--- config.mk ---
export PLATFORM = ihp-sg13g2
export DESIGN_NAME = led_bar_scan_mux
export DESIGN_NICKNAME = d
export VERILOG_FILES = /design/src/rtl/led_bar_scan_mux.sv
export SDC_FILE = /design/constraint.sdc
export NUM_CORES = 1
export LEC_CHECK = 0
export ABC_AREA = 0
export BUFFER_PORTS_ARGS = -buffer_cell sg13g2_buf_1
export CAP_MARGIN = 20
export CELL_PAD_IN_SITES_DETAIL_PLACEMENT = 1
export CELL_PAD_IN_SITES_GLOBAL_PLACEMENT = 2
export CORE_ASPECT_RATIO = 1.75
export CORE_MARGIN = 18
export CORE_UTILIZATION = 30
export DETAILED_ROUTE_END_ITERATION = 8
export GPL_TIMING_DRIVEN = 0
export PLACE_DENSITY_LB_ADDON = 0.1
export SLEW_MARGIN = 15
export SYNTH_ARGS = -nofsm -noshare
export SYNTH_HDL_FRONTEND = slang
export SYNTH_SLANG_ARGS = --single-unit
--- constraint.sdc ---
create_clock -name pll0_50MHz -period 1.7 [get_ports pll0_50MHz]
set_clock_uncertainty 0.2 [all_clocks]
set_input_delay 0.085 -clock pll0_50MHz [delete_from_list [all_inputs] [get_ports pll0_50MHz]]
set_output_delay 0.085 -clock pll0_50MHz [all_outputs]
set_load 0.005 [all_outputs]
--- src/rtl/led_bar_scan_mux.sv ---
`timescale 1ns/1ps
`default_nettype none
// ============================================================================
//  Module      : led_bar_scan_mux
//  Description : Front-panel LED bar source selector: manual/auto-scan channel
//                select, per-bit pulse stretching, freeze, selectable polarity.
//  Revision    : 1.0  initial release
// ============================================================================
module led_bar_scan_mux #(
    parameter int WIDTH      = 8,
    parameter int NCH        = 4,
    parameter int SELW       = 2,
    parameter int DWELL      = 25000000,
    parameter int HOLD       = 2500000,
    parameter bit ACTIVE_LOW = 1'b1
) (
    input  logic                  pll0_50MHz,
    input  logic                  reset,
    input  logic [NCH*WIDTH-1:0]  chData,
    input  logic [SELW-1:0]       sw,
    input  logic                  autoScan,
    input  logic                  freeze,
    output logic [WIDTH-1:0]      LEDoutData,
    output logic [SELW-1:0]       curCh
);

    localparam int               TW        = (DWELL > 1) ? $clog2(DWELL) : 1;
    localparam logic [TW-1:0]    C_TLAST   = TW'(DWELL - 1);
    localparam logic [SELW-1:0]  C_LAST_CH = SELW'(NCH - 1);
    localparam logic [WIDTH-1:0] C_DARK    = {WIDTH{ACTIVE_LOW}};

    logic [SELW-1:0]  r_cur;
    logic [TW-1:0]    r_tmr;
    logic [WIDTH-1:0] r_led;
    logic             r_auto_d;

    logic [SELW-1:0]  w_sel;
    logic [SELW-1:0]  w_next_ch;
    logic [TW-1:0]    w_next_tmr;
    logic             w_ch_change;
    logic [WIDTH-1:0] w_d;
    logic [WIDTH-1:0] w_shown;
    logic [WIDTH-1:0] w_ch [2**SELW];

    // Unused select codes (NCH not a power of two) read as an idle bus.
    genvar k;
    generate
        for (k = 0; k < 2**SELW; k++) begin : g_chan
            if (k < NCH) begin : g_real
                assign w_ch[k] = chData[k*WIDTH +: WIDTH];
            end else begin : g_pad
                assign w_ch[k] = '0;
            end
        end
    endgenerate

    assign w_sel = (32'(sw) >= NCH) ? C_LAST_CH : sw;
    assign w_d   = w_ch[r_cur];

    always_comb begin
        w_next_ch  = w_sel;
        w_next_tmr = '0;
        // A rising autoScan (r_auto_d low) falls through to the defaults: restart at sw.
        if (autoScan && r_auto_d) begin
            if (r_tmr == C_TLAST) begin
                w_next_tmr = '0;
                w_next_ch  = (r_cur == C_LAST_CH) ? '0 : r_cur + 1'b1;
            end else begin
                w_next_tmr = r_tmr + 1'b1;
                w_next_ch  = r_cur;
            end
        end
    end

    assign w_ch_change = (w_next_ch != r_cur);

    generate
        if (HOLD > 0) begin : g_stretch
            localparam int            CW     = $clog2(HOLD + 1);
            localparam logic [CW-1:0] C_HOLD = CW'(HOLD);
            logic [CW-1:0] r_cnt [WIDTH];

            always_ff @(posedge pll0_50MHz) begin
                if (reset) begin
                    for (int i = 0; i < WIDTH; i++) r_cnt[i] <= '0;
                end else if (!freeze) begin
                    for (int i = 0; i < WIDTH; i++) begin
                        if (w_ch_change)
                            r_cnt[i] <= '0;
                        else if (w_d[i])
                            r_cnt[i] <= C_HOLD;
                        else if (r_cnt[i] != '0)
                            r_cnt[i] <= r_cnt[i] - 1'b1;
                    end
                end
            end

            always_comb begin
                w_shown = '0;
                for (int i = 0; i < WIDTH; i++)
                    w_shown[i] = w_d[i] | (r_cnt[i] != '0);
            end
        end else begin : g_nostretch
            assign w_shown = w_d;
        end
    endgenerate

    // The autoScan edge detector keeps tracking through reset and freeze, so
    // an edge that happened while held is not replayed afterwards.
    always_ff @(posedge pll0_50MHz) begin
        r_auto_d <= autoScan;
        if (reset) begin
            r_cur <= '0;
            r_tmr <= '0;
            r_led <= C_DARK;
        end else if (!freeze) begin
            r_cur <= w_next_ch;
            r_tmr <= w_next_tmr;
            r_led <= ACTIVE_LOW ? ~w_shown : w_shown;
        end
    end

    assign LEDoutData = r_led;
    assign curCh      = r_cur;

endmodule
`default_nettype wire

==> summary.txt, run 1 <==
Route
  • WL final: ~62000 microns
  • Vias per cell: roughly 6
  • Metal3 WL: between 20000 and 25000 microns
  • Detail Route Metal4 WL: 1720 microns
  • Residual DRC count: 0
  • Detailed-route wire length per cell: 31.2 microns
  • Antenna Nets Post-Route: 0
  • Number of DRC markers in iteration 0: roughly 580
  • Routed via count: about 12000
  • DR pass1 iterations: 4
  • WL Metal2: roughly 38000 microns

Power and ir drop
  • Clk pwr share: 0.247
  • Leak Pwr: 2660 nW
  • P_sw: 5.09 mW
  • Sw Share: 0.282
  • Gate power share: 0.315
  • Sequential power share: 0.438
  • Final Power: approximately 18 mW
  • Pwr dens: 581 mW/mm^2
  • Maximum VDD drop: 0.0147 V
  • Total internal power: between 10 and 15 mW

Worst setup path
  • Startpoint types: flop
  • CP Cell Sequence: or4_1 > nor4_2 > nand4_1 > buf_2 > a21o_1 > buf_8 > buf_16 > buf_8 > buf_8 > mux2_2 > a221oi_1 > nand2_1
  • Critical path buffers and inverters: 5
  • CP dominant cell by count: buf_8
  • CP arrival: roughly 1900 ps
  • Critical Path RT: ~1600 ps
  • R2R setup slack: -300 ps
  • Peak per-stage delay on the critical path: around 250 ps
  • Worst path top cell family by delay: simple AND/OR/NAND/NOR gates
  • CP max FO: 6
  • Slowest library cell on the worst path: or4_1
  • Setup CP Type: reg -> reg
  • Crit end category: flop

Placed design
  • PortBufs: 46
  • Dpl hpwl: 44800 microns
  • Dpl ws: -1520 ps
  • Placed Cells: 1745
  • GPL Wtd Cong: 0.511
  • Placed cell area: ~0.024 sq mm

STA
  • Worst slew pin tran: 373 ps
  • Setup ws final: -298 ps
  • Max-fanout violation count: 0
  • Slew HR: 0.851
  • Final hold slack: roughly 42 ps
  • Setup violators final: around 180
  • RSZ-0062 raised after global routing: true
  • Final Cycle Share: 1.18
  • Final Hold Fails: 0
  • Total Neg Setup Slack: -38220 ps
  • Fmax: 0.500 GHz
  • Slew Viols, Final: 0
  • Fin crit period: approximately 2000 ps

Synth
  • Post-synthesis sequential area ratio: 0.468
  • Top cell type's share of synthesized area: 0.468
  • Cell variety after synth: 38
  • Main area contributors after synthesis: dfrbpq_1 47%, o21ai_1 7.8%, nand2_1 5.7%
  • Yosys warnings: 1
  • Post-synth top cells: 212 x dfrbpq_1, 190 x o21ai_1, 174 x nand2_1
  • Most frequent cell after synthesis: dfrbpq_1
  • Mapped Cells: 1439
  • Synth area leader: dfrbpq_1
  • Most frequently used flop master after synthesis: dfrbpq_1
  • Yosys reg bits: about 210
  • Synth Area per Inst: 15.4 sq um
  • Cell Area, Synth: ~0.022 sq mm

Final layout
  • Post-route cell area: 0.0310 sq mm
  • Fillers: between 5000 and 6000
  • Layout Cells excl Fill: about 2000
  • Layout cell share with drive strength beyond 1: 0.208
  • Ant. Diodes: 0
  • Post-layout util: 0.426
  • Area delta synth->final: 39.6%
  • Layout Nets: between 2000 and 2500

Global routing
  • Largest net degree at the start of global routing: 9
  • Total gr overflow: 0
  • Global-route wire length before repair: around 90000 microns
  • Total GRT Usage: 0.0852
  • Vias in the first global route: 12077
  • Initial antenna violation count: 0

Run status
  • Status: complete, but fails checks
  • Failing checks: negative setup slack

Floorplanning
  • Die Y: roughly 400 microns
  • Core area: roughly 0.073 sq mm
  • Io pins: between 40 and 50
  • Initial Util: 0.305
  • Die width: about 240 microns
  • FP Rows: 94
  • Die area: 0.0957 sq mm
  • Well Taps: 0

Clock tree
  • Skew-Pair Late Insertion Delay: 260 ps
  • Num Clock Sinks: between 200 and 250
  • CTS tree: done
  • CTS buffer count: 32
  • H-tree depth: 2
  • Clk buf depth: 3
  • Root buffer cell: buf_16
  • CTS clk-pin slew, worst paths: around 30 ps

Worst hold path
  • Hold Path Class: in -> reg

Job
  • Max cap viols: 0
==> logic make-up (layout without fill, tap and decap cells) <==
group | count (synthesis) | in the layout | synth area share
xor gates and xnor gates | 17 | 17 | 0.0111
muxes | 20 | 20 | 0.0235
DFF | 212 | 212 | 0.468
AOI/OAI and AO/OA | 419 | 419 | 0.190
other | 1 | 212 | 0.000327
buffers and inverters | 152 | 500 | 0.0539
and+or+nand+nor | 618 | 618 | 0.253
==> final timing paths <==
path                          start                      to  cells after the start
min                           reset           LEDoutData[2]                      3
max reg2reg                r_tmr[8]  g_stretch.r_cnt[0][35]                     12
max                        r_tmr[8]  g_stretch.r_cnt[0][35]                     12
min reg2reg  g_stretch.r_cnt[1][18]  g_stretch.r_cnt[1][18]                      2
==> worst reg2reg max path, stage by stage (launching register included) <==
cell	delay [ps]
dfrbpq_2	190
or4_1	250
nor4_2	130
nand4_1	120
buf_2	120
a21o_1	130
buf_8	100
buf_16	80
buf_8	80
buf_8	70
mux2_2	190
a221oi_1	160
nand2_1	60
==> routing by layer <==
layer,vias to the layer above,part of all wire,global-route usage
Metal4,0,0.028,0.00155
Metal1,6152,-,-
Metal2,5487,0.60,0.239
Metal3,166,0.37,0.114
Metal5,-,0,0
==> repair_timing <==
item	CTS	global route
hold buffers	3	1
endpoints found under the setup margin	200	200
setup buffers	150	94
endpoints found under the hold margin	4	1
pin swaps	125	89
resized for setup	327	129
==> cell type report <==
cell class              instances  area (sq um)  share of cell area
clock inverters                 1          10.9            0.000351
inverters                      42           230             0.00744
multi-input cells            1074         11400               0.368
clock buffers                  33          1500              0.0483
plain buffers                  89          1370              0.0441
flip-flops and latches        212         10400               0.336
repair buffers                335          4530               0.146
tie cells                     212          1540              0.0496
==> power groups by stage <==
| stage | Sequential (mW) | Clock (mW) | Combinational (mW) |
|---|---|---|---|
| 2_1_floorplan | 7.81 | 0 | 3.14 |
| 3_3_place_gp | 7.89 | 0 | 4.16 |
| 3_5_place_dp | 7.91 | 0 | 4.27 |
| 4_1_cts | 7.87 | 4.50 | 5.28 |
| 5_1_grt | 7.94 | 4.70 | 6.27 |
| 6_report | 7.89 | 4.44 | 5.68 |
==> layout by cell type, fill, tap and decap left out, types with 29 or more instances in the layout <==
cell type / n
o21ai_1: 190
inv_1: 41
nand2_1: 121
nor2_1: 86
nand2_2: 58
buf_2: 61
nand3_1: 56
dfrbpq_1: 193
or2_1: 37
buf_8: 57
a21oi_1: 66
nor3_1: 42
buf_16: 75
a21oi_2: 44
nand2b_1: 29
a21o_1: 92
buf_1: 241
tiehi: 212
==> state kept, by name (all words and copies together), names as in the netlist <==
| name | flops |
|---|---|
| curCh | 2 |
| LEDoutData | 8 |
| g_stretch.r_cnt | 176 |
| r_tmr | 25 |
| r_auto_d | 1 |
No activity file was read; power rests on OpenSTA's default activity.
==> inputs of run 2 (changes only) <==
==> constraint.sdc (replaced) <==
create_clock -name pll0_50MHz -period 1.7 [get_ports pll0_50MHz]
set_clock_uncertainty 0.2 [all_clocks]
set_input_delay 0.34 -clock pll0_50MHz [delete_from_list [all_inputs] [get_ports pll0_50MHz]]
set_output_delay 0.34 -clock pll0_50MHz [all_outputs]
set_load 0.005 [all_outputs]
==> run 2 against run 1 <==
Against the previous run:
- the run still ends with negative setup slack unresolved
- die area unchanged
- combinational power down 5.6%
- register-to-register slack about the same
- utilization down 1.2 points
- clock power up 0.9%
- critical path depth up 1
- sequential share of layout area up 0.92 points
==> summary.txt, run 2 (synthesis gave the netlist of run 1 again) <==
Clock tree
  • Skew-Pair Late Insertion Delay: around 260 ps
  • Num Clock Sinks: 212
  • Root buffer cell: buf_16
  • CTS buffer count: 32
  • CTS tree: done
  • Clk buf depth: 3
  • CTS clk-pin slew, worst paths: roughly 30 ps
  • H-tree depth: 2

Worst setup path
  • Startpoint types: flop
  • CP arrival: around 1900 ps
  • Slowest library cell on the worst path: or4_1
  • CP Cell Sequence: or4_1 > nor4_2 > buf_2 > buf_1 > and4_1 > buf_8 > mux2_2 > o21ai_1 > buf_2 > buf_8 > buf_16 > o21ai_1 > o21ai_1
  • Worst path top cell family by delay: buffers and inverters
  • Setup CP Type: reg -> reg
  • Critical path buffers and inverters: 6
  • CP max FO: 8
  • Peak per-stage delay on the critical path: around 210 ps
  • CP dominant cell by count: o21ai_1
  • Critical Path RT: ~1600 ps
  • Crit end category: flop

Final layout
  • Post-layout util: 0.414
  • Largest register FFs: around 180
  • Most frequent cells in the layout: 212 x tiehi, 200 x dfrbpq_1, 190 x o21ai_1, 172 x buf_1, 121 x nand2_1
  • Area delta synth->final: 35.7%
  • Ant. Diodes: 0
  • Layout Cells excl Fill: slightly below 2000
  • Most common cell after layout, fill and taps aside: tiehi
  • Layout cell share with drive strength beyond 1: 0.203
  • Fillers: 5056
  • Largest register by flop count: g_stretch.r_cnt
  • Layout Nets: 1961
  • Post-route cell area: around 0.03 sq mm

Global routing
  • Largest net degree at the start of global routing: 9
  • Global-route wire length before repair: 89500 microns
  • Total GRT Usage: 0.0829
  • Total gr overflow: 0
  • Vias in the first global route: 11769
  • Initial antenna violation count: 0

Route
  • WL final: 60700 microns
  • Residual DRC count: 0
  • Detailed-route wire length per cell: 31.6 microns
  • Number of DRC markers in iteration 0: 554
  • DR pass1 iterations: 4
  • Antenna Nets Post-Route: 0
  • Vias per cell: roughly 6
  • Routed via count: roughly 11000

STA
  • Max-fanout violation count: 0
  • Worst slew pin tran: approximately 330 ps
  • Fin crit period: about 2000 ps
  • Final Hold Fails: 0
  • Final hold slack: about 97 ps
  • Fmax: between 0.4 and 0.5 GHz
  • Setup ws final: -303 ps
  • Setup violators final: around 180
  • Total Neg Setup Slack: -37710 ps
  • Slew HR: 0.867
  • RSZ-0062 raised after global routing: true
  • Slew Viols, Final: 0
  • Final Cycle Share: 1.18

Power and ir drop
  • Maximum VDD drop: around 0.0094 V
  • Final Power: 17.7 mW
  • Pwr dens: slightly below 600 mW/mm^2
  • Leak Pwr: roughly 2700 nW

Floorplanning
  • Die width: roughly 240 microns
  • Die area: around 0.096 sq mm
  • Initial Util: 0.305
  • Core area: 0.0728 sq mm
  • Io pins: 48
  • Well Taps: 0
  • Die Y: 396 microns
  • FP Rows: 94

Placed design
  • GPL Wtd Cong: roughly 0.5
  • Dpl ws: -1530 ps
  • Placed Cells: ~1700
  • PortBufs: 46
  • Dpl hpwl: around 44000 microns
  • Placed cell area: between 0.02 and 0.025 sq mm

Job
  • Max cap viols: 0

Worst hold path
  • Hold Path Class: reg -> reg

Run status
  • Status: complete, but fails checks
  • Failing checks: negative setup slack
[run 2: cell types whose count changed in the layout (fill, tap and decap cells not counted), moves of 2 or more]
cell / change
a21oi_1: +7
buf_1: -69
dfrbpq_1: +7
dlygate4sd3_1: -2
buf_2: +2
buf_16: -5
nor3_1: +3
nor3_2: -3
a21oi_2: -7
nor4_1: +4
dfrbpq_2: -7
nor4_2: -4
[run 2: power breakdown]
| group | switching [mW] | internal, mW |
|---|---|---|
| Sequential | 0.330 | 7.55 |
| Clock | 1.64 | 2.83 |
| Combinational | 3.01 | 2.34 |
| Total | 4.99 | 12.7 |
[run 2: final timing paths]
kind / from / end / slack (ps) / cells after the start
max: r_tmr[8] / g_stretch.r_cnt[0][70] / -300 / 13
min: r_tmr[18] / r_tmr[18] / 100 / 1
max reg2reg: r_tmr[8] / g_stretch.r_cnt[0][70] / -300 / 13
min reg2reg: r_tmr[18] / r_tmr[18] / 100 / 1
[run 2: cell type report]
type                            count  area (sq um)  area share
Multi-Input combinational cell   1074         11300       0.375
Sequential cell                   212         10400       0.345
Timing Repair Buffer              255          3790       0.126
Tie cell                          212          1540      0.0511
Clock buffer                       33          1500      0.0497
Buffer                             94          1340      0.0446
Inverter                           42           234     0.00777
Clock inverter                      1          10.9    0.000361
[run 2: per-layer routing]
metal,GRT usage,wire length [microns]
Metal5,0,0
Metal4,0.000592,883
Metal2,0.231,36900
Metal3,0.113,22900
[run 2: timing repair]
item | in CTS | in global routing
pin swaps | 112 | 91
resized for setup | 300 | 114
endpoints found under the hold margin | 1 | 0
hold buffers | 1 | 0
gates cloned | 0 | 0
endpoints found under the setup margin | 206 | 200
setup buffers | 105 | 58
==> inputs of run 3 (changes only) <==
- MAX_ROUTING_LAYER: unset -> Metal4
- SLEW_MARGIN: 15 -> 20
==> run 3 against run 2 <==
Against the previous run:
- the flow still finishes with violations (negative setup slack)
- sequential share of layout area unchanged
- hold slack gained 0.55 ps
- non-clock buffer count decreased by 1
- die area did not move
- via count is 0.47% higher
- critical path depth unchanged
- setup slack got worse by 22 ps
- sequential power is essentially flat
- total power is essentially flat
- critical endpoint unchanged
- largest power group unchanged
==> summary.txt, run 3 (synthesis gave the netlist of run 1 again) <==
Power and ir drop
  • Sequential power share: 0.445
  • Clk pwr share: 0.253
  • Gate power share: 0.302
  • Leak Pwr: between 2000 and 3000 nW
  • P_sw: roughly 5 mW
  • Total internal power: approximately 13 mW
  • Maximum VDD drop: about 0.0095 V
  • Sw Share: 0.281
  • Pwr dens: 588 mW/mm^2

Final layout
  • Ant. Diodes: 0
  • Most common cell after layout, fill and taps aside: tiehi
  • Most frequent cells in the layout: 212 x tiehi, 200 x dfrbpq_1, 190 x o21ai_1, 173 x buf_1, 121 x nand2_1
  • Largest register FFs: 176
  • Fillers: approximately 5100
  • Area of the multi-input gates: between 0.01 and 0.015 sq mm
  • Post-route cell area: around 0.03 sq mm
  • Layout cell share with drive strength beyond 1: 0.204
  • Area delta synth->final: 35.7%
  • Layout Nets: around 2000
  • Register area: between 0.01 and 0.015 sq mm
  • Largest register by flop count: g_stretch.r_cnt

Floorplanning
  • FP Rows: 94
  • Well Taps: 0
  • Io pins: 48
  • Die width: about 240 microns
  • Core area: between 0.07 and 0.08 sq mm
  • Die Y: just under 400 microns
  • Die area: between 0.09 and 0.1 sq mm
  • Initial Util: 0.305

Run status
  • Failing checks: negative setup slack
  • Status: complete, but fails checks

Route
  • Antenna Nets Post-Route: 0
  • Routed via count: roughly 11000
  • Metal3 WL: ~23000 microns
  • Detail Route Metal4 WL: 1070 microns
  • DR pass1 iterations: 5
  • Detailed-route wire length per cell: ~32 microns
  • WL Metal2: 36800 microns
  • Number of DRC markers in iteration 0: between 500 and 600
  • Residual DRC count: 0
  • WL final: around 61000 microns
  • Vias per cell: ~5.9

Clock tree
  • Num Clock Sinks: 212
  • CTS clk-pin slew, worst paths: 30 ps
  • Root buffer cell: buf_16
  • Clk buf depth: 3
  • CTS tree: done
  • H-tree depth: 2
  • Skew-Pair Late Insertion Delay: 260 ps
  • CTS buffer count: 32

STA
  • Setup ws final: -325 ps
  • Slew HR: 0.865
  • Max-fanout violation count: 0
  • Fmax: just under 0.5 GHz
  • Final Hold Fails: 0
  • RSZ-0062 raised after global routing: true
  • Fin crit period: 2020 ps
  • Worst slew pin tran: roughly 340 ps
  • Setup violators final: between 150 and 200
  • Final Cycle Share: 1.19
  • Final hold slack: 97.2 ps
  • Slew Viols, Final: 0

Worst setup path
  • Critical Path RT: 1640 ps
  • Setup CP Type: reg -> reg
  • Critical path buffers and inverters: 6
  • CP Cell Sequence: or4_1 > nor4_2 > buf_2 > buf_1 > and4_1 > buf_8 > mux2_2 > o21ai_1 > buf_2 > buf_8 > buf_16 > o21ai_1 > o21ai_1
  • Worst path top cell family by delay: buffers and inverters
  • CP endpoint: g_stretch.r_cnt[0][70]
  • R2R setup slack: -320 ps
  • CP arrival: slightly below 2000 ps
  • Startpoint types: flop
  • CP max FO: 8
  • CP dominant cell by count: o21ai_1
  • Peak per-stage delay on the critical path: ~220 ps
  • CP Depth: 13
  • FF-to-FF End: g_stretch.r_cnt[0][70]
  • Crit path from: r_tmr[8]
  • Worst R2R Start: r_tmr[8]
  • Crit end category: flop
  • Slowest library cell on the worst path: or4_1
  • Worst Reg-to-Reg Cells: 13

Job
  • Max cap viols: 0

Placed design
  • Placed cell area: about 0.024 sq mm
  • PortBufs: 46
  • Dpl hpwl: between 40000 and 50000 microns
  • GPL Wtd Cong: around 0.62

Global routing
  • Total GRT Usage: 0.115
  • Global-route wire length before repair: between 80000 and 90000 microns
  • Total gr overflow: 0
  • Initial antenna violation count: 0
  • Vias in the first global route: ~12000
  • Largest net degree at the start of global routing: 9

Worst hold path
  • Hold Path Class: reg -> reg
  • Hold path depth: 1
==> run 3: cell types whose count changed in the layout (fill, tap and decap cells not counted), sizes merged <==
| cell | previous run | this run |
|---|---|---|
| buf | 381 | 380 |
==> run 3: layer usage <==
layer	part of all wire	track usage
Metal2	0.61	0.231
Metal3	0.38	0.113
Metal4	0.018	0.000546
Metal5	0	-
==> run 3: cell type report <==
type,count,share of cell area
repair buffers,254,0.125
inverters,42,0.00777
tie cells,212,0.0511
multi-input cells,1074,0.376
plain buffers,94,0.0452
flip-flops and latches,212,0.345
clock buffers,33,0.0497
clock inverters,1,0.000361
==> run 3: how the worst min path moves through the flow <==
stage	start	end
after floorplan	g_stretch.r_cnt[1][18]	g_stretch.r_cnt[1][18]
after global placement	g_stretch.r_cnt[1][18]	g_stretch.r_cnt[1][18]
after detailed placement	g_stretch.r_cnt[1][18]	g_stretch.r_cnt[1][18]
after CTS	r_tmr[18]	r_tmr[18]
after global routing	r_tmr[18]	r_tmr[18]
final	r_tmr[18]	r_tmr[18]
==> run 3: stage by stage <==
| stage | TNS, ps | setup WS (ps) | power (mW) | cells | util |
|---|---|---|---|---|---|
| floorplan | 0 | 4.55 | 10.9 | 1650 | - |
| global placement | -98230 | -853 | 12.1 | 1696 | 0.331 |
| detailed placement | -208180 | -1530 | 12.2 | 1745 | 0.336 |
| CTS | -38670 | -294 | 17.5 | 1876 | 0.397 |
| global route | -57310 | -399 | 18.6 | 1922 | 0.414 |
| finish | -39580 | -325 | 17.7 | 1922 | 0.414 |
==> run 3: worst register-to-register path, stage by stage, from the launching register on <==
cell and delay (ps):
dfrbpq_2 200, or4_1 220, nor4_2 150, buf_2 140
buf_1 90, and4_1 160, buf_8 90, mux2_2 140
o21ai_1 90, buf_2 130, buf_8 100, buf_16 80
o21ai_1 80, o21ai_1 50
==> run 3: what timing repair did <==
| item | in CTS | in global routing |
|---|---|---|
| hold buffers | 1 | 0 |
| endpoints found under the setup margin | 206 | 199 |
| setup buffers | 105 | 57 |
| hold endpoints to repair | 1 | 0 |
| gates resized for setup | 300 | 118 |
| gates cloned | 0 | 0 |
| pin swaps | 112 | 93 |
==> run 3: power groups by stage <==
| stage | registers (mW) | clock network [mW] | logic, mW |
|---|---|---|---|
| after floorplan | 7.81 | 0 | 3.14 |
| after global placement | 7.90 | 0 | 4.16 |
| after detailed placement | 7.91 | 0 | 4.25 |
| after CTS | 7.87 | 4.56 | 5.05 |
| after global routing | 7.93 | 4.75 | 5.89 |
| final | 7.88 | 4.48 | 5.35 |
